===== src/rtl/shift_sequencer.sv =====
// Command-level controller for a 16-bit universal PIPO shift register:
// loads a value, applies N single-bit shifts, and returns the result.
module shift_sequencer #(
    parameter int WIDTH = 16,
    parameter int CNT_W = 5
) (
    input  logic             clk,
    input  logic             rst_n,
    input  logic             cmd_valid,
    output logic             cmd_ready,
    input  logic [WIDTH-1:0] cmd_data,
    input  logic [1:0]       cmd_op,
    input  logic [CNT_W-1:0] cmd_amt,
    output logic             rsp_valid,
    input  logic             rsp_ready,
    output logic [WIDTH-1:0] rsp_data,
    output logic             busy,
    output logic             sr_load,
    output logic             sr_shift_en,
    output logic [1:0]       sr_opcode,
    output logic [WIDTH-1:0] sr_data_in,
    input  logic [WIDTH-1:0] sr_data_out
);

    typedef enum logic [1:0] {IDLE, LOAD, SHIFT, RESP} state_t;

    state_t           state_q, state_nxt;
    logic [WIDTH-1:0] data_q, data_nxt;
    logic [1:0]       op_q, op_nxt;
    logic [CNT_W-1:0] cnt_q, cnt_nxt;

    always_ff @(posedge clk) begin
        if (!rst_n) begin
            state_q <= IDLE;
            data_q  <= '0;
            op_q    <= '0;
            cnt_q   <= '0;
        end else begin
            state_q <= state_nxt;
            data_q  <= data_nxt;
            op_q    <= op_nxt;
            cnt_q   <= cnt_nxt;
        end
    end

    always_comb begin
        state_nxt = state_q;
        data_nxt  = data_q;
        op_nxt    = op_q;
        cnt_nxt   = cnt_q;
        case (state_q)
            IDLE: begin
                if (cmd_valid) begin
                    data_nxt  = cmd_data;
                    op_nxt    = cmd_op;
                    cnt_nxt   = cmd_amt;
                    state_nxt = LOAD;
                end
            end
            LOAD: begin
                state_nxt = (cnt_q != '0) ? SHIFT : RESP;
            end
            SHIFT: begin
                // Counter holds the shifts still to apply, including this cycle's.
                cnt_nxt = cnt_q - 1'b1;
                if (cnt_q <= 1) begin
                    state_nxt = RESP;
                end
            end
            RESP: begin
                if (rsp_ready) begin
                    state_nxt = IDLE;
                end
            end
            default: state_nxt = IDLE;
        endcase
    end

    // Every output is forced low while rst_n is held, independent of state.
    always_comb begin
        cmd_ready   = 1'b0;
        rsp_valid   = 1'b0;
        rsp_data    = '0;
        busy        = 1'b0;
        sr_load     = 1'b0;
        sr_shift_en = 1'b0;
        sr_opcode   = 2'b00;
        sr_data_in  = '0;
        if (rst_n) begin
            cmd_ready   = (state_q == IDLE);
            busy        = (state_q != IDLE);
            sr_load     = (state_q == LOAD);
            sr_shift_en = (state_q == SHIFT);
            rsp_valid   = (state_q == RESP);
            sr_opcode   = (state_q != IDLE) ? op_q : 2'b00;
            sr_data_in  = data_q;
            rsp_data    = sr_data_out;
        end
    end

endmodule


===== config.mk =====
export PLATFORM = asap7
export DESIGN_NAME = shift_sequencer
export DESIGN_NICKNAME = d
export VERILOG_FILES = /design/src/rtl/shift_sequencer.sv
export SDC_FILE = /design/constraint.sdc
export NUM_CORES = 1
export LEC_CHECK = 0
export ABC_AREA = 1
export BUFFER_PORTS_ARGS = -buffer_cell BUFx3_ASAP7_75t_R
export CAP_MARGIN = 10
export CORE_ASPECT_RATIO = 2
export CORE_MARGIN = 1.5
export CORE_UTILIZATION = 45
export CORNER = WC
export CTS_BUF_LIST = BUFx4_ASAP7_75t_R
export DETAILED_ROUTE_END_ITERATION = 8
export GPL_ROUTABILITY_DRIVEN = 0
export PLACE_DENSITY = 0.77
export SLEW_MARGIN = 20
export SYNTH_ARGS = -nofsm -noshare
export SYNTH_HDL_FRONTEND = slang
export SYNTH_SLANG_ARGS = --single-unit
export TNS_END_PERCENT = 5

===== constraint.sdc =====
# times in ps, capacitances in fF
create_clock -name clk -period 340 [get_ports clk]
set_clock_uncertainty 5 [all_clocks]
set_input_delay 68 -clock clk [delete_from_list [all_inputs] [get_ports clk]]
set_output_delay 68 -clock clk [all_outputs]
set_load 2 [all_outputs]

===== asap7_excerpts/config.mk =====
# Some lines of asap7/config.mk
# A value set with ?= is a default, which the design's own settings replace.
export DONT_USE_CELLS          = *x1p*_ASAP7* *xp*_ASAP7*
export DONT_USE_CELLS          += SDF* ICG*
export IO_PLACER_H             ?= M4
export IO_PLACER_V             ?= M5
export PLACE_DENSITY ?= 0.60
export MIN_ROUTING_LAYER       ?= M2
export MIN_CLK_ROUTING_LAYER   ?= M4
export MAX_ROUTING_LAYER       ?= M7

===== asap7_excerpts/tech.lef =====
# Some lines of asap7/lef/asap7_tech_1x_201209.lef
LAYER M2
  TYPE ROUTING ;
  DIRECTION HORIZONTAL ;
  WIDTH 0.018 ;
  PITCH 0.045 0.036 ;
END M2
LAYER M3
  TYPE ROUTING ;
  DIRECTION VERTICAL ;
  PITCH 0.036 ;
  WIDTH 0.018 ;
END M3
LAYER M4
  TYPE ROUTING ;
  DIRECTION HORIZONTAL ;
  PITCH 0.048 ;
  WIDTH 0.024 ;
END M4
LAYER M5
  TYPE ROUTING ;
  DIRECTION VERTICAL ;
  PITCH 0.048 ;
  WIDTH 0.024 ;
END M5
LAYER M6
  TYPE ROUTING ;
  DIRECTION HORIZONTAL ;
  PITCH 0.064 ;
  WIDTH 0.032 ;
END M6
LAYER M7
  TYPE ROUTING ;
  DIRECTION VERTICAL ;
  PITCH 0.064 ;
  WIDTH 0.032 ;
  TYPE ROUTING ;
  DIRECTION VERTICAL ;
END M7
# Some lines of asap7/lef/asap7sc7p5t_28_R_1x_220121a.lef
SITE asap7sc7p5t
  CLASS CORE ;
  SIZE 0.054 BY 0.270 ;
END asap7sc7p5t

===== asap7_excerpts/setRC.tcl =====
# Some lines of asap7/setRC.tcl
# Resistance in kohm and capacitance in fF, per um of wire. Final timing uses extracted values instead.
set_layer_rc -layer M2 -resistance 4.62311E-02 -capacitance 1.84542E-01
set_layer_rc -layer M3 -resistance 3.63251E-02 -capacitance 1.53955E-01
set_layer_rc -layer M4 -resistance 2.03083E-02 -capacitance 1.89434E-01
set_layer_rc -layer M5 -resistance 1.93005E-02 -capacitance 1.71593E-01
set_layer_rc -layer M6 -resistance 1.18619E-02 -capacitance 1.76146E-01
set_layer_rc -layer M7 -resistance 1.25311E-02 -capacitance 1.47030E-01
set_wire_rc -signal -resistance 3.23151E-02 -capacitance 1.73323E-01
set_wire_rc -clock -resistance 5.13971E-02 -capacitance 1.44549E-01

===== asap7_excerpts/cells.lib =====
/* Parts of the Liberty data used for synthesis and timing (excerpt, values as in the source).
   Cells: for some kinds of gate, the type with the most instances after synthesis of the first run.
   It also covers part of the worst setup path after synthesis of the first run. Delay tables are
   given for some arcs of that path. Units and nominal conditions, the same in each file, are given
   once. Other cells, attributes and tables are omitted. */
/* asap7/lib/NLDM/asap7sc7p5t_AO_RVT_SS_nldm_211120.lib.gz */
library (asap7sc7p5t_AO_RVT_SS_nldm_211120) {
  delay_model : table_lookup;
  capacitive_load_unit (1,ff);
  leakage_power_unit : "1pW";
  time_unit : "1ps";
  voltage_unit : "1V";
  nom_temperature : 100;
  nom_voltage : 0.63;
  operating_conditions (PVT_0P63V_100C) {
    process : 1;
    temperature : 100;
    voltage : 0.63;
  }
  cell (AOI21x1_ASAP7_75t_R) {
    area : 0.11664;
    leakage_power () {
      value : 1808.77;
    }
    pin (Y) {
      direction : output;
      function : "(!A1 * !B) + (!A2 * !B)";
      max_capacitance : 23.04;
    }
    pin (A1) {
      direction : input;
      capacitance : 1.02945;
    }
    pin (A2) {
      direction : input;
      capacitance : 0.885352;
    }
    pin (B) {
      direction : input;
      capacitance : 1.06635;
    }
  }
}
/* asap7/lib/NLDM/asap7sc7p5t_INVBUF_RVT_SS_nldm_220122.lib.gz */
library (asap7sc7p5t_INVBUF_RVT_SS_nldm_211120) {
  lu_table_template (delay_template_7x7_x1) {
    variable_1 : input_net_transition;
    variable_2 : total_output_net_capacitance;
  }
  cell (BUFx6f_ASAP7_75t_R) {
    area : 0.1458;
    pin (Y) {
      direction : output;
      function : "A";
      max_capacitance : 184.32;
      timing () {
        related_pin : "A";
        timing_sense : positive_unate;
        timing_type : combinational;
        cell_rise (delay_template_7x7_x1) {
          index_1 ("5, 10, 20, 40, 80, 160, 320");
          index_2 ("2.88, 5.76, 11.52, 23.04, 46.08, 92.16, 184.32");
          values ( \
            "20.5335, 24.3213, 31.0418, 43.7513, 68.6791, 118.332, 217.476", \
            "22.4354, 26.2877, 32.9521, 45.683, 70.6435, 120.283, 219.439", \
            "26.0903, 29.8465, 36.5101, 49.2132, 74.2049, 123.891, 223.056", \
            "32.6793, 36.4116, 43.1712, 55.8653, 80.8319, 130.511, 229.672", \
            "41.9632, 45.89, 52.7456, 65.4894, 90.5078, 140.126, 239.295", \
            "55.0518, 59.2984, 66.3618, 79.146, 104.113, 153.693, 252.871", \
            "72.2747, 77.3622, 84.9622, 97.9026, 122.668, 172.183, 271.924" \
          );
        }
      }
    }
    pin (A) {
      direction : input;
      capacitance : 1.11924;
    }
  }
  cell (INVx4_ASAP7_75t_R) {
    area : 0.08748;
    pin (Y) {
      direction : output;
      function : "!A";
      max_capacitance : 184.32;
      timing () {
        related_pin : "A";
        timing_sense : negative_unate;
        timing_type : combinational;
        cell_fall (delay_template_7x7_x1) {
          index_1 ("5, 10, 20, 40, 80, 160, 320");
          index_2 ("2.88, 5.76, 11.52, 23.04, 46.08, 92.16, 184.32");
          values ( \
            "7.70976, 11.2413, 18.2451, 32.2159, 60.1782, 116.112, 227.898", \
            "9.56496, 13.1347, 20.1504, 34.0861, 62.0793, 117.882, 229.699", \
            "12.7485, 16.8706, 24.0388, 38.1007, 66.0984, 121.776, 233.512", \
            "17.1784, 22.9865, 31.6428, 45.6489, 73.6816, 129.7, 241.129", \
            "23.169, 31.2518, 43.417, 60.9618, 89.1489, 144.35, 255.389", \
            "31.1597, 42.3885, 59.3723, 84.2743, 119.596, 175.844, 287.706", \
            "41.7039, 57.6585, 81.3109, 115.935, 165.69, 236.954, 350.07" \
          );
        }
      }
    }
    pin (A) {
      direction : input;
      capacitance : 2.17094;
    }
  }
}
/* asap7/lib/NLDM/asap7sc7p5t_OA_RVT_SS_nldm_211120.lib.gz */
library (asap7sc7p5t_OA_RVT_SS_nldm_211120) {
  cell (OA21x2_ASAP7_75t_R) {
    area : 0.10206;
    leakage_power () {
      value : 2495.68;
    }
    pin (Y) {
      direction : output;
      function : "(A1 * B) + (A2 * B)";
      max_capacitance : 92.16;
    }
    pin (A1) {
      direction : input;
      capacitance : 0.513005;
    }
    pin (A2) {
      direction : input;
      capacitance : 0.542924;
    }
    pin (B) {
      direction : input;
      capacitance : 0.531608;
    }
  }
}
/* asap7/lib/NLDM/asap7sc7p5t_SEQ_RVT_SS_nldm_220123.lib */
library (asap7sc7p5t_SEQ_RVT_SS_nldm_220123) {
  cell (DFFHQNx1_ASAP7_75t_R) {
    area : 0.2916;
    leakage_power () {
      value : 3148.24;
    }
    pin (QN) {
      direction : output;
      function : "IQN";
      max_capacitance : 46.08;
    }
    pin (CLK) {
      direction : input;
      capacitance : 0.446638;
    }
    pin (D) {
      direction : input;
      capacitance : 0.524726;
    }
    ff (IQN,IQNN) {
      clocked_on : "CLK";
      next_state : "!D";
    }
  }
}
/* asap7/lib/NLDM/asap7sc7p5t_SIMPLE_RVT_SS_nldm_211120.lib.gz */
library (asap7sc7p5t_SIMPLE_RVT_SS_nldm_211120) {
  cell (NOR2x1_ASAP7_75t_R) {
    area : 0.08748;
    leakage_power () {
      value : 1352.53;
    }
    pin (Y) {
      direction : output;
      function : "(!A * !B)";
      max_capacitance : 46.08;
    }
    pin (A) {
      direction : input;
      capacitance : 0.940205;
    }
    pin (B) {
      direction : input;
      capacitance : 0.955654;
    }
  }
}

=== Use of the excerpt's cells after synthesis of the first run ===
{| class="wikitable"
|+ Cells by type
! library cell !! number !! area of all instances (um^2)
|-
| NOR2x1 || 28 || 2.449
|-
| AOI21x1 || 26 || 3.033
|-
| DFFHQNx1 || 25 || 7.290
|-
| OA21x2 || 21 || 2.143
|-
| BUFx6f || 3 || 0.437
|-
| INVx4 || 1 || 0.087
|-
| other types (13) || 77 || 6.736
|-
| total || 181 || 22.176
|}

=== Cell delays on the worst setup path before layout of the first run ===
OpenSTA, ideal clock, no wires.

* Path type: register to register
* Launch clock arrival: 0.0 ps

{| class="wikitable"
|+ Arcs
! library cell !! arc !! edge in and out !! input transition (ps) !! output load (fF) !! arc delay (ps) !! output arrival (ps)
|-
| DFFHQNx1 || CLK to QN || rise to rise || 0.0 || 1.12 || 71.3 || 71.3
|-
| BUFx6f || A to Y || rise to rise || 34.2 || 8.30 || 37.5 || 108.8
|-
| INVx4 || A to Y || rise to fall || 26.2 || 3.57 || 15.2 || 124.0
|-
| OR3x1 || B to Y || fall to fall || 15.3 || 1.12 || 47.7 || 171.7
|-
| BUFx6f || A to Y || fall to fall || 22.9 || 10.24 || 37.6 || 209.3
|-
| BUFx12f || A to Y || fall to fall || 24.4 || 8.83 || 32.4 || 241.7
|-
| AOI21x1 || A2 to Y || fall to rise || 15.7 || 0.53 || 16.5 || 258.2
|-
| OA21x2 || B to Y || rise to rise || 27.2 || 0.52 || 33.3 || 291.5
|}

* Arrival time: 291.5 ps
* Data required time: 306.8 ps
* Slack: 15.3 ps

==> metrics.md, run 1 <==
| Metric | Value |
|---|---|
| Worst R2R Setup Slack | `-43 ps` |
| Reg-to-Reg End | `data_q[0]$_SDFFE_PN0P_` |
| Global-route layer with the greatest usage | `M3` |
| I/O Pins | `slightly above 80` |
| Die Ht | `12.9 microns` |
| Outcome | `finished, violations left` |
| Root Driver | `BUFx4` |
| Max FO, Critical Path | `6` |
| H-tree depth | `1` |
| Post-route ant nets | `0` |
| Initial detailed-routing violation count | `17` |
| Crit path required time | `approximately 270 ps` |
| # nets final | `between 300 and 400` |
| Gr usage total | `about 6.4%` |
| CTS Buf Count | `3` |
| Drt drc | `0` |
| Clock sinks | `25` |
| CTS tree | `done` |
| Grt M4 use | `under 10%` |
| Clock tree buffer depth | `2` |
| Unrepaired setup endpoints after global routing | `true` |
| Final Non-Filler Cells | `342` |
| Worst-Margin Slew | `83.7 ps` |
| Setup-failing EPs final | `30` |
| Syn Area/Cell | `between 0.1 and 0.15 sq um` |
| Maximum VDD drop | `between 5 and 6 mV` |
| CP top delay family | `flip-flops` |
| LEAKAGE | `~0.44 uW` |
| Largest net degree at the start of global routing | `24` |
| CTS clk-pin slew, worst paths | `between 30 and 40 ps` |
| Share of cells above drive strength 1 | `57.0%` |
| Critical Path AT | `about 330 ps` |
| Synth Instances | `roughly 180` |
| Vias in the first global route | `between 1.5k and 2k` |
| DIE AREA | `103 sq um` |
| Via density | `5.17` |
| Critical-path cell list | `BUFx6f > INVx5 > AND3x1 > BUFx3` |
| Failing checks | `negative setup slack` |
| Setup crit start kind | `flop` |
| Total power | `approximately 330 uW` |
| Crit path buffers/inverters | `3` |
| Pwr Density | `roughly 10000 nW/um^2` |
| Cells on worst reg2reg path | `7` |
| Final Util | `about two thirds` |
| Die width | `between 7 and 8 microns` |
| Total Wirelength | `517 microns` |
| Hold path depth | `3` |
| Slew HR | `73.8%` |
| FF-to-FF Start | `state_q[0]$_SDFFE_PN0P_` |
| Fin crit share | `118%` |
| Synth Register Bits | `25` |
| Max Cap Viol | `0` |
| First-pass GRT wire length | `around 820 microns` |
| Post-synthesis cell type count | `19` |
| Hold path start | `cmd_op[0]` |
| Hpwl dp | `around 460 microns` |
| Routing usage on M3 | `14.1%` |
| Grt ovf | `0` |
| Register area share after synthesis | `between 30% and 40%` |
| IO buf count | `just over 80` |
| Area of the mapped netlist | `between 20 and 25 sq um` |
| P&R area growth vs syn | `45.8%` |
| Core area | `47.8 sq um` |
| Fin. max-slew vios | `0` |
| Yosys warnings | `1` |
| Antenna Cells | `0` |
| Via count | `~1.8k` |
| Mapped Nets | `about 220` |
| Slowest-stage cell, CP | `DFFHQNx2` |
| Max incr delay on CP | `around 130 ps` |
| Grt M2 use | `about a tenth` |
| Placed Cells incl. Taps | `around 340` |
| Final hold violation count | `0` |
| Initial core utilization | `between 40 and 50%` |
| # rows | `36` |
| Final Critical Period | `between 300 and 400 ps` |
| Drt first pass iters | `2` |
| Min-delay worst type | `in -> reg` |
| Fill count | `between 200 and 300` |
| Final WS setup | `-59.7 ps` |
| Critical path type | `reg -> out` |
| Max Freq | `2.50 GHz` |
| Hold endpoint | `op_q[0]$_SDFFE_PN0P_` |
| Worst-Skew Late Latency | `77 ps` |
| Avg WL per Cell | `around 1.5 microns` |
| Crit. End Element | `output pin` |
| Total negative setup slack | `-1084 ps` |
==> how the worst max path moves through the flow <==
stage | cells after the start | slack (ps) | to | startpoint
floorplan | 7 | 15 | data_q[10]$_SDFFE_PN0P_ | state_q[0]$_SDFFE_PN0P_
global placement | 5 | 1 | data_q[6]$_SDFFE_PN0P_ | state_q[0]$_SDFFE_PN0P_
detailed placement | 5 | -3 | cnt_q[2]$_SDFFE_PN0P_ | state_q[0]$_SDFFE_PN0P_
CTS | 3 | -61 | rsp_valid | state_q[0]$_SDFFE_PN0P_
global route | 4 | -66 | sr_load | state_q[0]$_SDFFE_PN0P_
finish | 4 | -60 | sr_load | state_q[0]$_SDFFE_PN0P_
==> state kept, by name, summed over array words and instances (netlist names) <==
name	cells
cnt_q	5
state_q	2
op_q	2
data_q	16
==> cells in the mapped netlist, drive strengths merged <==
master  instances  area share, %
AND3            4            1.6
NAND3           1           0.72
AND2           21            8.3
XOR2            1           0.72
NAND2          14            5.5
OAI21           6            3.2
OR3             1           0.39
AOI21          26             14
INV            15            3.3
BUF            14            7.5
NOR2           28             11
DFFHQN         25             33
OA21           21            9.7
AO21            4            1.6
==> per-layer routing <==
metal,up-vias,routed length (microns)
M7,-,0
M6,0,0
M5,2,69
M4,66,31
M3,97,276
M2,849,139
M1,754,-
==> cell usage in the layout (no fill, tap or decap) <==
| cell | n |
|---|---|
| BUFx3 | 82 |
| NOR2x1 | 27 |
| AOI21x1 | 26 |
| DFFHQNx1 | 24 |
| AND2x2 | 21 |
| OA21x2 | 21 |
| INVx1 | 12 |
| NAND2x1 | 12 |
| BUFx6f | 9 |
| BUFx2 | 8 |
| OAI21x1 | 6 |
| AND3x1 | 4 |
| BUFx4 | 4 |
| AO21x1 | 3 |
| NAND2x2 | 2 |
| INVx2 | 1 |
| INVx3 | 1 |
| INVx5 | 1 |
| NOR2x2 | 1 |
| OR3x1 | 1 |
| AO21x2 | 1 |
| XOR2x2 | 1 |
| NAND3x1 | 1 |
| DFFHQNx2 | 1 |
==> tightest hold or removal path, stage by stage <==
cell,delay [ps]
BUFx3,22
OAI21x1,16
AOI21x1,13
==> cell type report <==
| cell class | instances | area [sq um] | area share (%) |
|---|---|---|---|
| clock buffers | 4 | 0.408 | 1.26 |
| inverters | 15 | 0.758 | 2.35 |
| multi-input cells | 127 | 12.7 | 39.2 |
| flip-flops and latches | 25 | 7.30 | 22.6 |
| well taps | 72 | 2.10 | 6.50 |
| repair buffers | 99 | 9.07 | 28.1 |
==> power by group <==
group / leakage, uW / total (uW) / switching (uW) / internal (uW)
Sequential: 0.0700 / 119 / 18.5 / 101
Clock: 0.00660 / 36.6 / 20.0 / 16.6
Combinational: 0.368 / 170 / 82.8 / 86.6
Total: 0.445 / 325 / 121 / 204
==> kinds of logic (layout without fill, tap and decap cells) <==
kind of cell | Yosys count | after routing | synth area share [%]
DFF | 25 | 25 | 32.9
buffers and inverters | 29 | 118 | 10.8
xor gates and xnor gates | 1 | 1 | 0.723
and+or+nand+nor | 69 | 69 | 27.5
AOI/OAI and AO/OA | 57 | 57 | 28.1
==> through the flow <==
step / hold slack, ps / cell area [sq um] / worst slack [ps]
after global placement: 72.8 / 31.2 / 1.48
after floorplan: 70.5 / 22.2 / 15.3
final: 12.4 / 32.3 / -59.7
after global routing: 11.7 / 32.3 / -66.1
after CTS: 12.0 / 32.2 / -60.6
after detailed placement: 75.2 / 31.2 / -3.09
==> what timing repair did <==
| item | CTS | global route |
|---|---|---|
| endpoints found under the setup margin | 25 | 29 |
| pin swaps | 4 | 4 |
| hold buffers | 0 | 0 |
| setup buffers | 3 | 0 |
| resized for setup | 7 | 2 |
No activity file was read; power rests on OpenSTA's default activity.
==> run 2: changes to the inputs <==
- RECOVER_POWER: default -> 100
==> run 2 against run 1 <==
The run still ends with negative setup slack unresolved. Critical endpoint unchanged. Critical path type unchanged. Final cell count is the same. Register-to-register slack lost 2 ps. First-iteration DRC count shrank 12%. Via count grew 0.85%.
==> metrics.md, run 2 (same netlist as run 1, synthesis figures left out) <==
| Metric | Value |
|---|---|
| Hold endpoint | `op_q[0]$_SDFFE_PN0P_ (unchanged)` |
| Avg WL per Cell | `1.52 microns (was 1.51 microns)` |
| Worst-Margin Slew | `83.8 ps (was 83.7 ps)` |
| P&R area growth vs syn | `43.5% (was 45.8%)` |
| Multi-input gate area | `12.7 sq um (unchanged)` |
| Hpwl dp | `459 microns (unchanged)` |
| FF-to-FF Start | `state_q[0]$_SDFFE_PN0P_ (unchanged)` |
| LEAKAGE | `0.419 uW (was 0.445 uW)` |
| CTS Buf Count | `3 (unchanged)` |
| Core area | `47.8 sq um (unchanged)` |
| Min-delay worst type | `in -> reg (unchanged)` |
| Max FO, Critical Path | `6 (unchanged)` |
| Maximum VDD drop | `5.30 mV (about the same)` |
| Largest regs | `data_q: 16 flops, cnt_q: 5 flops (unchanged)` |
| Placement Cell Area | `31.2 sq um (unchanged)` |
| Gr usage total | `6.36% (unchanged)` |
| Final WS setup | `-60.0 ps (was -59.7 ps)` |
| Final hold violation count | `0 (unchanged)` |
| Drt first pass iters | `2 (unchanged)` |
| Total Wirelength | `520 microns (was 517 microns)` |
| Post-route ant nets | `0 (unchanged)` |
| Cells on worst reg2reg path | `7 (unchanged)` |
| Antenna Cells | `0 (unchanged)` |
| IO buf count | `81 (unchanged)` |
| Final Critical Period | `400 ps (about the same)` |
| Via count | `1783 (was 1768)` |
| # nets final | `314 (unchanged)` |
| Via density | `5.21 (was 5.17)` |
| Most common cell after layout, fill and taps aside | `BUFx3 (unchanged)` |
| First-pass GRT wire length | `817 microns (unchanged)` |
| Worst R2R Setup Slack | `-44 ps (was -43 ps)` |
| WHS | `12.2 ps (was 12.4 ps)` |
| Crit path required time | `267 ps (about the same)` |
| Hold path start | `cmd_op[0] (unchanged)` |
| Drt drc | `0 (unchanged)` |
| Fin. max-slew vios | `0 (unchanged)` |
| FF+latch area | `7.30 sq um (unchanged)` |
| Failing checks | `negative setup slack (unchanged)` |
| Vias in the first global route | `1845 (unchanged)` |
| Share of cells above drive strength 1 | `57.0% (unchanged)` |
| Max Freq | `2.50 GHz (about the same)` |
| Biggest register | `data_q (unchanged)` |
| DIE AREA | `103 sq um (unchanged)` |
| Root Driver | `BUFx4 (unchanged)` |
| Setup-failing EPs final | `30 (unchanged)` |
| Crit. End Element | `output pin (unchanged)` |
| Fin crit share | `118% (about the same)` |
| Most frequent cells in the layout | `53 x BUFx3, 38 x BUFx2, 27 x NOR2x1, 26 x AOI21x1, 24 x DFFHQNx1 (was 82 x BUFx3, 27 x NOR2x1, 26 x AOI21x1, 24 x DFFHQNx1)` |
| Design area | `31.8 sq um (was 32.3 sq um)` |
| H-tree depth | `1 (unchanged)` |
| Grt ovf | `0 (unchanged)` |
| CTS clk-pin slew, worst paths | `39 ps (about the same)` |
| Max Cap Viol | `0 (unchanged)` |
| Die width | `7.96 microns (unchanged)` |
| CTS tree | `done (unchanged)` |
| Critical Path AT | `327 ps (about the same)` |
| Outcome | `finished, violations left (unchanged)` |
| Pwr Density | `10100 nW/um^2 (about the same)` |
| Max FFs per register | `16 (unchanged)` |
| Setup crit start kind | `flop (unchanged)` |
| Die Ht | `12.9 microns (unchanged)` |
| Critical path type | `reg -> out (unchanged)` |
| Clock sinks | `25 (unchanged)` |
| Slew HR | `73.8% (about the same)` |
| Largest net degree at the start of global routing | `24 (unchanged)` |
| Worst-Skew Late Latency | `78 ps (was 77 ps)` |
| I/O Pins | `82 (unchanged)` |
| Initial detailed-routing violation count | `15 (was 17)` |
| # rows | `36 (unchanged)` |
| Clock tree buffer depth | `2 (unchanged)` |
| Unrepaired setup endpoints after global routing | `true (unchanged)` |
| Fill count | `306 (was 284)` |
| Reg-to-Reg End | `data_q[0]$_SDFFE_PN0P_ (unchanged)` |
| Hold path depth | `3 (unchanged)` |
| Initial core utilization | `46.4% (unchanged)` |
run 2: cell types whose count changed in the layout (fill, tap and decap cells not counted):
cell,delta
BUFx2,+30
BUFx3,-29
BUFx6f,-1
run 2: layer usage:
metal,wire (microns),track usage (%),vias to the layer above
M1,-,-,754
M3,280,14.1,93
M7,0,0,-
M4,31,2.09,66
M6,0,0,0
M2,140,9.86,868
M5,68,4.70,2
run 2: repair_timing:
action | in CTS | in global routing
hold buffers | 0 | 0
setup buffers | 3 | 0
pin swaps | 4 | 4
resized for setup | 7 | 2
endpoints found under the setup margin | 25 | 29
run 2: power breakdown:
part | switching [uW] | internal, uW
registers | 18.5 | 100
clock network | 20.2 | 16.6
logic | 82.7 | 83.9
run 2: per-stage QoR:
| stage | setup WS [ps] | setup TNS (ps) | total power (uW) | utilization [%] | instances |
|---|---|---|---|---|---|
| 3_3_place_gp | 1.48 | 0 | 278 | 65.3 | 335 |
| 6_report | -60.0 | -1123 | 323 | 66.6 | 342 |
| 3_5_place_dp | -3.09 | -14.6 | 280 | 65.3 | 335 |
| 4_1_cts | -60.6 | -981 | 327 | 67.4 | 342 |
| 2_1_floorplan | 15.3 | 0 | 250 | - | 181 |
| 5_1_grt | -66.1 | -1329 | 335 | 66.6 | 342 |
run 2: final cells by class:
class,count,area share [%]
flip-flops and latches,25,23.0
well taps,72,6.60
multi-input cells,127,39.9
inverters,15,2.38
repair buffers,99,26.9
clock buffers,4,1.28
run 2: worst max path at each step:
stage,startpoint,to,slack (ps),depth (start not counted)
after floorplan,state_q[0]$_SDFFE_PN0P_,data_q[10]$_SDFFE_PN0P_,15,7
after global placement,state_q[0]$_SDFFE_PN0P_,data_q[6]$_SDFFE_PN0P_,1,5
after detailed placement,state_q[0]$_SDFFE_PN0P_,cnt_q[2]$_SDFFE_PN0P_,-3,5
after CTS,state_q[0]$_SDFFE_PN0P_,rsp_valid,-61,3
after global routing,state_q[0]$_SDFFE_PN0P_,sr_load,-66,4
final,state_q[0]$_SDFFE_PN0P_,sr_load,-60,4
run 2: critical path, stage by stage, from the launching register on:
cell and delay [ps]:
DFFHQNx2 132, BUFx6f 45, INVx5 10, AND3x1 33
BUFx3 29
==> run 3: changes to the inputs <==
- ABC_AREA: 1 -> default
- CORE_MARGIN: 1.5 -> 1
- MAX_ROUTING_LAYER: default -> M5
==> run 3 against run 2 <==
Non-clock buffer count decreased by 9. Clock-buffer cell count unchanged. Register-to-register slack improved by 58 ps. The flow still finishes with violations (negative setup slack). Synthesized area increased by 2.0%. Global-route usage increased by 2.3 points. Largest cell class unchanged. Sequential cell count unchanged.
==> metrics.md, run 3 <==
| Metric | Value |
|---|---|
| Max Cap Viol | `0 (unchanged)` |
| Slowest-stage cell, CP | `DFFHQNx1 (was DFFHQNx2)` |
| FF-to-FF Start | `state_q[0]$_SDFFE_PN0P_ (unchanged)` |
| Setup crit end | `cmd_ready (was sr_load)` |
| Grt ovf | `0 (unchanged)` |
| Critical path depth | `3 (was 4)` |
| First-pass GRT wire length | `745 microns (was 817 microns)` |
| Vias in the first global route | `1706 (was 1845)` |
| Yosys warnings | `1 (unchanged)` |
| Unrepaired setup endpoints after global routing | `true (unchanged)` |
| Share of the synthesized area in the top cell type | `32.2% (was 32.9%)` |
| Failing checks | `negative setup slack (unchanged)` |
| Register area share after synthesis | `32.2% (was 32.9%)` |
| Crit. End Element | `output pin (unchanged)` |
| Max Freq | `2.64 GHz (was 2.50 GHz)` |
| I/O Pins | `82 (unchanged)` |
| CTS tree | `done (unchanged)` |
| Reg-to-Reg End | `data_q[9]$_SDFFE_PN0P_ (was data_q[0]$_SDFFE_PN0P_)` |
| Worst-Margin Slew | `139 ps (was 83.8 ps)` |
| Final Critical Period | `379 ps (was 400 ps)` |
| Largest cells by area after synthesis | `DFFHQNx1 32%, OA211x2 10%, NAND2x1 8.1%, BUFx6f 7.7%, AND2x2 7.3% (was DFFHQNx1 33%, AOI21x1 14%, NOR2x1 11%, OA21x2 9.7%, AND2x2 8.3%)` |
| Drt first pass iters | `2 (unchanged)` |
| Min-delay worst type | `in -> reg (unchanged)` |
| Clock sinks | `25 (unchanged)` |
| Clock tree buffer depth | `2 (unchanged)` |
| Primary FF master, synth | `DFFHQNx1 (unchanged)` |
| Post-synthesis compound-gate area fraction | `16.9% (was 28.1%)` |
| CTS clk-pin slew, worst paths | `37 ps (was 39 ps)` |
| Largest regs | `data_q: 16 flops, cnt_q: 5 flops (unchanged)` |
| Synth Instances | `183 (was 181)` |
| DIE AREA | `84.4 sq um (was 103 sq um)` |
| Maximum VDD drop | `3.23 mV (was 5.30 mV)` |
| M2 wire length | `155 microns (was 140 microns)` |
| CP top delay family | `flip-flops (unchanged)` |
| Most common library cells after synthesis | `25 x DFFHQNx1, 21 x NAND2x1, 20 x OA211x2 (was 28 x NOR2x1, 26 x AOI21x1, 25 x DFFHQNx1)` |
| Most used cell, CP | `BUFx3` |
| Syn Area/Cell | `0.124 sq um (was 0.123 sq um)` |
| Synth Register Bits | `25 (unchanged)` |
| Critical path type | `reg -> out (unchanged)` |
| Avg WL per Cell | `1.45 microns (was 1.52 microns)` |
| Root Driver | `BUFx4 (unchanged)` |
| Biggest register | `data_q (unchanged)` |
| Count leader, synth | `DFFHQNx1 (was NOR2x1)` |
| Critical Path AT | `306 ps (was 327 ps)` |
| Drt drc | `0 (unchanged)` |
| Hpwl dp | `376 microns (was 459 microns)` |
| Crit path required time | `267 ps (about the same)` |
| Fin crit share | `111% (was 118%)` |
| Total power | `231 uW (was 323 uW)` |
| Worst-Skew Late Latency | `76 ps (was 78 ps)` |
| Post-synthesis cell type count | `23 (was 19)` |
| Most common cell after layout, fill and taps aside | `BUFx3 (unchanged)` |
| Max FO, Critical Path | `10 (was 6)` |
| Hold buffers post-CTS | `0 (unchanged)` |
| Fin. max-slew vios | `0 (unchanged)` |
| Pwr Density | `7850 nW/um^2 (was 10100 nW/um^2)` |
| Main combinational cell family by area after synthesis | `simple AND/OR/NAND/NOR gates (was compound AO/OA/AOI/OAI gates)` |
| Cell taking the most area after synthesis | `DFFHQNx1 (unchanged)` |
| Initial core utilization | `46.9% (was 46.4%)` |
| Setup-failing EPs final | `7 (was 30)` |
| Most frequent cells in the layout | `78 x BUFx3, 25 x DFFHQNx1, 20 x NAND2x1, 20 x OA211x2 (was 53 x BUFx3, 38 x BUFx2, 27 x NOR2x1, 26 x AOI21x1, 24 x DFFHQNx1)` |
| Adder-cell share of the synthesized area | `0% (unchanged)` |
| Share of cells above drive strength 1 | `59.2% (was 57.0%)` |
| Cells on worst reg2reg path | `5 (was 7)` |
| Final Util | `60.9% (was 66.6%)` |
| Worst R2R Setup Slack | `14 ps (was -44 ps)` |
| Largest net degree at the start of global routing | `37 (was 24)` |
| Slew HR | `56.5% (was 73.8%)` |
| Xor/xnor share of the synthesized area | `0% (was 0.723%)` |
| Via count | `1670 (was 1783)` |
| P&R area growth vs syn | `30.0% (was 43.5%)` |
| IO buf count | `81 (unchanged)` |
| # nets final | `289 (was 314)` |
| Final WS setup | `-38.5 ps (was -60.0 ps)` |
| H-tree depth | `1 (unchanged)` |
| Die width | `7.01 microns (was 7.96 microns)` |
| Via density | `5.27 (was 5.21)` |
| Mapped Nets | `226 (was 224)` |
| # rows | `36 (unchanged)` |
| Simple-Gate Fraction of Synth Area | `31.6% (was 27.5%)` |
| CP Launch Point | `state_q[1]$_SDFFE_PN0P_ (was state_q[0]$_SDFFE_PN0P_)` |
| Die Ht | `12.0 microns (was 12.9 microns)` |
| Area of the mapped netlist | `22.6 sq um (was 22.2 sq um)` |
| Total Wirelength | `460 microns (was 520 microns)` |
| Setup crit start kind | `flop (unchanged)` |
| Initial detailed-routing violation count | `36 (was 15)` |
| WHS | `17.9 ps (was 12.2 ps)` |
| Critical-path cell list | `BUFx3 > AND3x1 > BUFx3 (was BUFx6f > INVx5 > AND3x1 > BUFx3)` |
| LEAKAGE | `0.391 uW (was 0.419 uW)` |
| Core area | `48.3 sq um (was 47.8 sq um)` |
| Gr usage total | `8.69% (was 6.36%)` |
| Routed M3 length | `226 microns (was 280 microns)` |
| Share of async-settable or async-resettable flops after synthesis | `0% (unchanged)` |
| Max FFs per register | `16 (unchanged)` |
| Total negative setup slack | `-254 ps (was -1123 ps)` |
| CTS Buf Count | `3 (unchanged)` |
| Final hold violation count | `0 (unchanged)` |
| Post-route ant nets | `0 (unchanged)` |
| Outcome | `finished, violations left (unchanged)` |
| Antenna Cells | `0 (unchanged)` |
| Crit path buffers/inverters | `2 (was 3)` |
| M4 routed WL | `41 microns (was 31 microns)` |
| Max incr delay on CP | `104 ps (was 132 ps)` |
## run 3: worst min-delay path by stage
stage | startpoint | endpoint | slack, ps | depth (start not counted)
finish | rst_n | state_q[0]$_SDFFE_PN0P_ | 18 | 2
global route | rst_n | state_q[1]$_SDFFE_PN0P_ | 15 | 2
CTS | rst_n | state_q[0]$_SDFFE_PN0P_ | 17 | 2
detailed placement | cnt_q[2]$_SDFFE_PN0P_ | cnt_q[2]$_SDFFE_PN0P_ | 97 | 1
global placement | cnt_q[2]$_SDFFE_PN0P_ | cnt_q[2]$_SDFFE_PN0P_ | 96 | 1
floorplan | cnt_q[2]$_SDFFE_PN0P_ | cnt_q[2]$_SDFFE_PN0P_ | 89 | 1
## run 3: layer usage
layer / share of wire [%] / global-route usage (%) / vias up
M6: 0 / - / 0
M4: 8.9 / 2.11 / 35
M7: 0 / - / -
M2: 34 / 12.7 / 822
M5: 7.8 / 3.84 / 0
M1: - / - / 712
M3: 49 / 13.8 / 101
## run 3: repair_timing
| action | 4_1_cts | 5_1_grt |
|---|---|---|
| setup endpoints to repair | 7 | 10 |
| setup buffers | 3 | 0 |
| resized for setup | 7 | 2 |
| pin swaps | 0 | 0 |
## run 3: final cells by class
type	instances	area, sq um
timing repair buffer	90	7.98
tap	72	2.10
inverter	12	0.612
multi-input combinational	114	11.0
sequential	25	7.29
fill	268	18.9
clock buffer	4	0.408
## run 3: stage by stage
step,setup WS (ps),std cells,area [sq um]
4_1_cts,-39.0,317,29.4
2_1_floorplan,8.47,183,22.6
3_5_place_dp,14.1,310,28.6
6_report,-38.5,317,29.4
3_3_place_gp,15.5,310,28.6
5_1_grt,-48.7,317,29.4
## run 3: logic make-up after synthesis
group	count (synthesis)
buffers and inverters	44
flip-flops	25
AND/OR/NAND/NOR	80
AO/OA/AOI/OAI	34
## run 3: power breakdown
group / internal (uW) / total (uW) / switching (uW) / leakage (uW)
sequential: 87.4 / 98.6 / 11.2 / 0.0698
combinational: 54.2 / 96.8 / 42.3 / 0.315
clock: 16.6 / 35.5 / 18.9 / 0.00660
